## src/rtl/rc2014_mem_cycle_ctrl.sv

```systemverilog
// rc2014_mem_cycle_ctrl
// Runs Z80 memory cycles from the RC2014 backplane against FPGA block memory.
// Two address windows are decoded: a ROM window and a RAM window. The bus
// strobes are synchronised into fpga_clk, the block-RAM access is issued, and
// the data transceiver direction and output enable are controlled for the
// rest of the cycle.
//
// Ports
//   fpga_clk, rst_n           clock, async active-low reset
//   bus_a, bus_d_in           Z80 address / write data (sampled in DECODE only)
//   bus_mreq_n/rd_n/wr_n      raw asynchronous bus strobes
//   bus_d_out, data_oe,       read data, transceiver enable and direction
//   data_dir                  (1 = FPGA drives the bus)
//   wait_n                    Z80 WAIT, held low while read data is fetched
//   mem_ce/we/sel/addr/wdata  single-cycle block-RAM access (sel 0 ROM, 1 RAM)
//   mem_rdata                 read data from the selected memory
//   rom_wr_err                sticky flag: a write hit the ROM window
//   access_cnt                completed in-window cycles, wraps at 8 bits
module rc2014_mem_cycle_ctrl #(
    parameter logic [15:0] ROM_BASE    = 16'h0000,
    parameter logic [15:0] RAM_BASE    = 16'h8000,
    parameter int unsigned WIN_AW      = 13,
    parameter int unsigned MEM_LATENCY = 1,
    parameter int unsigned SYNC_STAGES = 2,
    parameter bit          WAIT_EN     = 1'b1
) (
    input  logic              fpga_clk,
    input  logic              rst_n,
    input  logic [15:0]       bus_a,
    input  logic [7:0]        bus_d_in,
    input  logic              bus_mreq_n,
    input  logic              bus_rd_n,
    input  logic              bus_wr_n,
    output logic [7:0]        bus_d_out,
    output logic              data_oe,
    output logic              data_dir,
    output logic              wait_n,
    output logic              mem_ce,
    output logic              mem_we,
    output logic              mem_sel,
    output logic [WIN_AW-1:0] mem_addr,
    output logic [7:0]        mem_wdata,
    input  logic [7:0]        mem_rdata,
    output logic              rom_wr_err,
    output logic [7:0]        access_cnt
);

    localparam int unsigned TAG_W = 16 - WIN_AW;
    localparam logic [TAG_W-1:0] ROM_TAG = ROM_BASE[15:WIN_AW];
    localparam logic [TAG_W-1:0] RAM_TAG = RAM_BASE[15:WIN_AW];
    localparam logic [1:0] LAT_LAST = 2'(MEM_LATENCY - 1);

    typedef enum logic [2:0] {
        StIdle,
        StDecode,
        StRdWait,
        StRdDrive,
        StWrIssue,
        StHold
    } state_e;

    // Strobe synchronisers; reset to 1 so the strobes read as inactive.
    logic [SYNC_STAGES-1:0] r_mreq_sync;
    logic [SYNC_STAGES-1:0] r_rd_sync;
    logic [SYNC_STAGES-1:0] r_wr_sync;

    always_ff @(posedge fpga_clk or negedge rst_n) begin
        if (!rst_n) begin
            r_mreq_sync <= '1;
            r_rd_sync   <= '1;
            r_wr_sync   <= '1;
        end else begin
            r_mreq_sync <= {r_mreq_sync[SYNC_STAGES-2:0], bus_mreq_n};
            r_rd_sync   <= {r_rd_sync[SYNC_STAGES-2:0], bus_rd_n};
            r_wr_sync   <= {r_wr_sync[SYNC_STAGES-2:0], bus_wr_n};
        end
    end

    logic w_mreq_s, w_rd_s, w_wr_s;
    logic w_start, w_release, w_bus_idle;

    assign w_mreq_s   = r_mreq_sync[SYNC_STAGES-1];
    assign w_rd_s     = r_rd_sync[SYNC_STAGES-1];
    assign w_wr_s     = r_wr_sync[SYNC_STAGES-1];
    assign w_start    = !w_mreq_s && (!w_rd_s || !w_wr_s);
    assign w_release  = w_mreq_s || (w_rd_s && w_wr_s);
    assign w_bus_idle = w_mreq_s && w_rd_s && w_wr_s;

    // Window decode; ROM wins when the windows overlap.
    logic w_rom_hit, w_ram_hit;
    assign w_rom_hit = (bus_a[15:WIN_AW] == ROM_TAG);
    assign w_ram_hit = !w_rom_hit && (bus_a[15:WIN_AW] == RAM_TAG);

    state_e            r_state, w_state_d;
    logic [WIN_AW-1:0] r_addr, w_addr_d;
    logic              r_sel, w_sel_d;
    logic [7:0]        r_wdata, w_wdata_d;
    logic [7:0]        r_dout, w_dout_d;
    logic              r_drive, w_drive_d;
    logic              r_abort, w_abort_d;
    logic [1:0]        r_lat_cnt, w_lat_d;
    logic              r_rom_err, w_err_d;
    logic [7:0]        r_cnt, w_cnt_d;
    logic              w_wait_req;

    always_ff @(posedge fpga_clk or negedge rst_n) begin
        if (!rst_n) begin
            r_state   <= StIdle;
            r_addr    <= '0;
            r_sel     <= 1'b0;
            r_wdata   <= 8'h00;
            r_dout    <= 8'h00;
            r_drive   <= 1'b0;
            r_abort   <= 1'b0;
            r_lat_cnt <= 2'd0;
            r_rom_err <= 1'b0;
            r_cnt     <= 8'h00;
        end else begin
            r_state   <= w_state_d;
            r_addr    <= w_addr_d;
            r_sel     <= w_sel_d;
            r_wdata   <= w_wdata_d;
            r_dout    <= w_dout_d;
            r_drive   <= w_drive_d;
            r_abort   <= w_abort_d;
            r_lat_cnt <= w_lat_d;
            r_rom_err <= w_err_d;
            r_cnt     <= w_cnt_d;
        end
    end

    always_comb begin
        w_state_d  = r_state;
        w_addr_d   = r_addr;
        w_sel_d    = r_sel;
        w_wdata_d  = r_wdata;
        w_dout_d   = r_dout;
        w_drive_d  = r_drive;
        w_abort_d  = r_abort;
        w_lat_d    = r_lat_cnt;
        w_err_d    = r_rom_err;
        w_cnt_d    = r_cnt;
        w_wait_req = 1'b0;
        mem_ce     = 1'b0;
        mem_we     = 1'b0;
        mem_sel    = r_sel;
        mem_addr   = r_addr;

        unique case (r_state)
            StIdle: begin
                if (w_start) begin
                    w_state_d = StDecode;
                end
            end
            StDecode: begin
                w_addr_d  = bus_a[WIN_AW-1:0];
                w_wdata_d = bus_d_in;
                w_sel_d   = !w_rom_hit;
                w_abort_d = 1'b0;
                w_lat_d   = 2'd0;
                // Read access goes out straight from the live address.
                mem_addr  = bus_a[WIN_AW-1:0];
                mem_sel   = !w_rom_hit;
                if (w_rom_hit || w_ram_hit) begin
                    if (!w_rd_s) begin
                        // rd low wins even if wr is also low
                        mem_ce     = 1'b1;
                        w_wait_req = 1'b1;
                        w_state_d  = StRdWait;
                    end else if (w_rom_hit) begin
                        w_err_d   = 1'b1;
                        w_state_d = StHold;
                    end else begin
                        w_state_d = StWrIssue;
                    end
                end else begin
                    w_state_d = StHold;
                end
            end
            StRdWait: begin
                w_wait_req = 1'b1;
                w_abort_d  = r_abort || w_release;
                if (r_lat_cnt == LAT_LAST) begin
                    // Memory pipeline is drained either way; only drive if
                    // the strobes are still asserted.
                    if (r_abort || w_release) begin
                        w_state_d = StIdle;
                    end else begin
                        w_dout_d  = mem_rdata;
                        w_drive_d = 1'b1;
                        w_cnt_d   = r_cnt + 8'd1;
                        w_state_d = StRdDrive;
                    end
                end else begin
                    w_lat_d = r_lat_cnt + 2'd1;
                end
            end
            StRdDrive: begin
                w_state_d = StHold;
            end
            StWrIssue: begin
                mem_ce    = 1'b1;
                mem_we    = 1'b1;
                w_cnt_d   = r_cnt + 8'd1;
                w_state_d = StHold;
            end
            StHold: begin
                if (w_bus_idle) begin
                    w_drive_d = 1'b0;
                    w_state_d = StIdle;
                end
            end
            default: begin
                w_state_d = StIdle;
            end
        endcase
    end

    // WAIT releases as soon as a synced strobe release is seen.
    assign wait_n     = !(WAIT_EN && w_wait_req && !r_abort && !w_release);
    // Raw strobes gate the driver so it lets go the moment rd_n/mreq_n rise.
    assign data_oe    = r_drive && !bus_rd_n && !bus_mreq_n;
    assign data_dir   = r_drive;
    assign bus_d_out  = r_dout;
    assign mem_wdata  = r_wdata;
    assign rom_wr_err = r_rom_err;
    assign access_cnt = r_cnt;

endmodule

```

## config.mk

```make
export PLATFORM = asap7
export DESIGN_NAME = rc2014_mem_cycle_ctrl
export DESIGN_NICKNAME = d
export VERILOG_FILES = /design/src/rtl/rc2014_mem_cycle_ctrl.sv
export SDC_FILE = /design/constraint.sdc
export NUM_CORES = 1
export LEC_CHECK = 0
export ABC_AREA = 1
export BUFFER_PORTS_ARGS = -buffer_cell BUFx3_ASAP7_75t_R
export CAP_MARGIN = 0
export CORE_MARGIN = 1
export CORE_UTILIZATION = 55
export CORNER = TC
export CTS_BUF_LIST = BUFx4_ASAP7_75t_R BUFx8_ASAP7_75t_R
export CTS_CLUSTER_SIZE = 28
export DETAILED_ROUTE_END_ITERATION = 8
export GPL_TIMING_DRIVEN = 0
export PLACE_DENSITY = 0.85
export RECOVER_POWER = 25
export SLEW_MARGIN = 40
export SYNTH_ARGS = -nofsm -noshare
export SYNTH_HDL_FRONTEND = slang
export SYNTH_SLANG_ARGS = --single-unit
```

## constraint.sdc

```tcl
# times in ps, capacitances in fF
create_clock -name fpga_clk -period 730 [get_ports fpga_clk]
set_input_delay 73 -clock fpga_clk [delete_from_list [all_inputs] [get_ports fpga_clk]]
set_output_delay 73 -clock fpga_clk [all_outputs]
set_load 1 [all_outputs]
```

Word-level counts from Yosys, hierarchy flattened
Cells that the tools add are included.
{"block": "totals", "elab_cells": 87, "register_bits": 52}
{"block": "op_classes", "addsub": 2, "mux": 25, "n_reduce_logical": 35, "n_eq_ne": 11, "bitwise": 1}
{"cell": "2-to-1 mux 8 bit", "n": 2}
{"cell": "case mux 8 bit (2 select lines)", "n": 1}
{"cell": "2-to-1 mux 3 bit", "n": 5}
{"cell": "case mux 3 bit (5 select lines)", "n": 1}
{"cell": "2-to-1 mux 13 bit", "n": 1}
{"cell": "inequality test 2 bit, second input constant", "n": 5}
{"cell": "== test 3 bit, second input constant", "n": 3}
{"cell": "logical AND 1 bit", "n": 9}
{"cell": "logical NOT 1 bit", "n": 9}
{"cell": "AND reduction 3 bit", "n": 3}
{"cell": "adder 8 x 1 -> 8 bit, second input constant", "n": 1}
{"cell": "2-to-1 mux 1 bit", "n": 8}
{"cell": "case mux 1 bit (2 select lines)", "n": 4}
{"cell": "AND reduction 4 bit", "n": 2}
{"cell": "== test 3 x 2 -> 1 bit, second input constant", "n": 2}
{"cell": "logical NOT 3 bit", "n": 2}
{"cell": "nonzero test 2 bit", "n": 3}
{"cell": "logical OR 1 bit", "n": 4}
{"cell": "2-to-1 mux 2 bit", "n": 2}
{"cell": "case mux 2 bit (2 select lines)", "n": 1}
{"cell": "== test 3 x 1 -> 1 bit, second input constant", "n": 1}
{"cell": "adder 2 x 1 -> 2 bit, second input constant", "n": 1}
{"cell": "logical NOT 2 bit", "n": 1}
{"cell": "AND reduction 2 bit", "n": 1}
{"cell": "other kinds (2)", "n": 2}

Depth between registers and ports, before layout
{"block": "depth", "ltp_word": 9, "ltp_mapped": 8}

Worst setup path after synthesis
Ideal clock, no wire load.
{"block": "synth_path", "path_kind": "register -> output", "from": "register r_state[0]", "to": "output mem_addr[10]", "n_path_buf": 1, "t_arrival_ps": 229.6, "required_time_ps": 657.0, "path_slack_ps": 427.4, "path_stages_with_launch": 9, "path_cell_list": "DFFASRHQNx1 > INVx1 > NAND2x1 > INVx2 > NAND2x2 > INVx3 > BUFx6f > NOR2x1 > AO21x1"}
{"block": "synth_between", "elab_chain_cells": 2}
{"item": "start: declaration", "line_no": "94", "source": "state_e r_state, w_state_d;"}
{"item": "start signal: assignment", "line_no": "108", "source": "r_state <= StIdle;"}
{"item": "start signal: assignment", "line_no": "119", "source": "r_state <= w_state_d;"}
{"item": "== test 3 x 1 -> 1 bit", "line_no": "149", "source": "unique case (r_state)"}
{"item": "2-to-1 mux 13 bit", "line_no": "149"}
{"item": "end: declaration", "line_no": "41", "source": "output logic [WIN_AW-1:0] mem_addr,"}
No other way between the ends.

Final worst setup path
{"block": "layout_path", "from": "register r_state[0]", "to": "output mem_addr[11]"}
Same word-level chain as after synthesis.

==> results by group <==
Placed design
  – Place WS: 389 ps
  – Final Wtd Congestion: 0.549
  – Post-DP Area: 47.3 µm²
  – DPL Wire Length: 488 µm
  – Placed insts: 427
  – I/O Buffers: 80

Yosys
  – Area contributors post-synth: DFFASRHQNx1 54%, AO21x1 7.5%, NOR2x1 7.2%
  – Synth Flop Type: DFFASRHQNx1
  – Cells after Synth: 238
  – Sequential-to-total area share from yosys stat: 54.2%
  – Asr flop ratio synth: 100%
  – Syn_area_per_cell: 0.153 µm²
  – Yosys top cell by area: DFFASRHQNx1
  – Synth Register Bits: 52
  – Yosys Warn Count: 1
  – Post-Syn Area: 36.3 µm²
  – Count of different cell masters after synthesis: 32
  – Share of the synthesized area in the top cell type: 54.2%

Die
  – FP Rows: 29
  – Area of the die: 103 µm²
  – I/O pins: 81
  – Die Wd: 10.1 µm
  – Core region area: 63.4 µm²
  – Initial Utilization: 57.3%
  – Die height: 10.1 µm

Critical path
  – Crit. End Element: primary output
  – FF-to-FF path depth: 7
  – RR Startpoint: r_state[1]$_DFFE_PN0P_
  – Critical path class: reg -> out
  – CP Data Arrival Time: 337 ps
  – RR Endpoint: access_cnt[2]$_DFFE_PN0P_
  – Worst R2R Setup Slack: 451 ps
  – Crit path launch type: flop
  – Required @ worst endpoint: 657 ps
  – CP max FO: 10

STA
  – Endpoints failing setup: 0
  – Least-Margin Pin Slew: 238 ps
  – Fmax: 2.44 GHz
  – Worst setup margin: 320 ps
  – Max-slew headroom: 25.7%
  – Final period util: 56.2%
  – Final Skew: 3.71 ps
  – Final Hold Fails: 0
  – Final Slew Violations: 0
  – Tmin final: 410 ps
  – RSZ-0062 raised after global routing: false
  – Setup_tns: 0 ps

Detailed routing
  – Wire length per cell: 1.42 µm
  – Residual DRC: 0
  – Routed wire length: 617 µm
  – Wl on M2: 213 µm
  – WL M3: 287 µm
  – Via/cell ratio: 5.59
  – Vias: 2,430
  – Wire length on M4: 78 µm
  – Antenna Nets Post-Route: 0
  – DR iter-0 viols: 29
  – Drt first pass iters: 3

Hold path
  – HP Start: bus_wr_n
  – Hold EP: r_wr_sync[0]$_DFF_PN1_
  – Worst Hold Class: in -> reg
  – Worst Hold Depth: 1

Power and ir drop
  – Max VDD drop: 0.00193 V
  – Leakage dissipation: 34.6 nW
  – Pwr/cell area: 7450 mW/mm²

Finish
  – Final Non-Filler Cells: 435
  – Share of layout cells above drive strength 1: 32.4%
  – Post-route cell area: 48.2 µm²
  – Antenna cell count: 0
  – Fin nets: 413
  – Area growth, synth to finish: 32.7%

Run status
  – Status: finished, final reports clean

Clocking
  – CTS max path bufs: 2
  – H-tree levels: 2
  – Post-CTS Setup Bufs: 0
  – Cts hold-fix bufs: 0
  – CTS Root Cell: BUFx4
  – Worst-Skew Late Latency: 59 ps
  – TritonCTS buffer count: 5
  – CTS tree: done
  – Post-cts sizing count: 0
  – Total clock sinks: 52
  – Register clock-pin slew on the reported worst setup and hold paths: 31 ps

GRT
  – Global-route wire length before repair: 1040 µm
  – Tot GR Track Use: 7.90%
  – Largest net degree at the start of global routing: 53
  – Vias in the first global route: 2,422
  – Overflow after GRT: 0

Flow run
  – MaxCap Viol Count: 0
## layout make-up
cell class	instances	area [µm²]
Buffer	8	0.758
Clock buffer	5	0.510
Clock inverter	3	0.525
Fill cell	310	15.2
Inverter	44	2.08
Multi-Input combinational cell	133	13.7
Sequential cell	52	19.7
Tap cell	58	1.69
Tie cell	52	2.27
Timing Repair Buffer	80	6.94
## cells in the mapped netlist, types with 2 or more instances
cell,number
AND2x2,4
AND3x1,11
AO21x1,31
AOI21x1,6
BUFx2,4
BUFx4f,2
DFFASRHQNx1,52
INVx1,38
INVx2,3
INVx4,2
NAND2x1,11
NAND2x2,2
NAND3x1,5
NOR2x1,30
NOR2x2,3
NOR3x1,3
OA21x2,3
OAI21x1,9
OR3x1,4
XOR2x2,3
## cells in the final DEF (no fill, tap or decap), drive strengths merged
master / n
OA21: 3
CKINVDC: 1
NOR3: 3
OR2: 1
NOR2: 33
INV: 46
OAI22: 1
XOR2: 4
AOI211: 1
OA211: 1
NAND3: 6
AND3: 11
OR3: 4
NAND2: 13
AND2: 5
AO21: 32
OAI21: 9
BUF: 93
AOI21: 6
DFFASRHQN: 52
TIEHI: 52
## layer usage
metal	up-vias	track usage, %	share of wire [%]
M1	962	-	-
M2	1282	16.1	35
M3	149	15.3	47
M4	37	4.38	13
M5	0	3.25	6.0
M6	0	0	0
M7	-	0	0
## worst max path at each step
stage	start	to	cells after the start
5_1_grt	r_state[0]$_DFFE_PN0P_	mem_addr[11]	9
3_3_place_gp	r_state[0]$_DFFE_PN0P_	mem_addr[9]	9
6_report	r_state[0]$_DFFE_PN0P_	mem_addr[11]	9
3_5_place_dp	r_state[0]$_DFFE_PN0P_	mem_addr[11]	9
4_1_cts	r_state[0]$_DFFE_PN0P_	mem_addr[11]	9
2_1_floorplan	r_state[0]$_DFFE_PN0P_	mem_addr[10]	8
## per-stage QoR
| step | utilization [%] | total power [W] | hold WS [ps] |
|---|---|---|---|
| 2_1_floorplan | - | 0.000252 | 46.3 |
| 3_3_place_gp | 74.5 | 0.000315 | 46.8 |
| 3_5_place_dp | 74.5 | 0.000318 | 46.9 |
| 4_1_cts | 76.2 | 0.000362 | 7.14 |
| 5_1_grt | 76.1 | 0.000373 | 6.38 |
| 6_report | 76.1 | 0.000359 | 9.07 |
## where the power goes
group          internal [W]  switching (W)  leakage [nW]   total, W
Sequential         0.000112      0.0000162          8.52   0.000128
Clock             0.0000154      0.0000295         0.995  0.0000449
Combinational     0.0000931      0.0000929          25.0   0.000186
Total              0.000221       0.000139          34.6   0.000359
## critical path, stage by stage (launching register included)
cell and delay, ps:
DFFASRHQNx1 82, INVx1 31, NAND2x1 15, INVx2 14, NAND2x2 17, INVx3 27
BUFx6f 29, NOR2x1 13, AO21x1 26, BUFx3 20
## registers in the layout, indices dropped and copies added (netlist names), 2 cells and up
register	count
access_cnt	8
r_mreq_sync	2
mem_wdata	8
r_rd_sync	2
r_state	3
r_wr_sync	2
r_lat_cnt	2
bus_d_out	8
r_addr	13
## cell families (layout without fill, tap and decap cells)
kind of cell / count (synthesis) / count (layout) / share of synthesized area, %
buffers and inverters: 52 / 140 / 7.82
other: 1 / 52 / 0.120
AOI/OAI and AO/OA: 53 / 53 / 14.6
xor gates and xnor gates: 4 / 4 / 1.81
and+or+nand+nor: 76 / 76 / 21.4
DFF: 52 / 52 / 54.2
No activity file was read; power rests on OpenSTA's default activity.
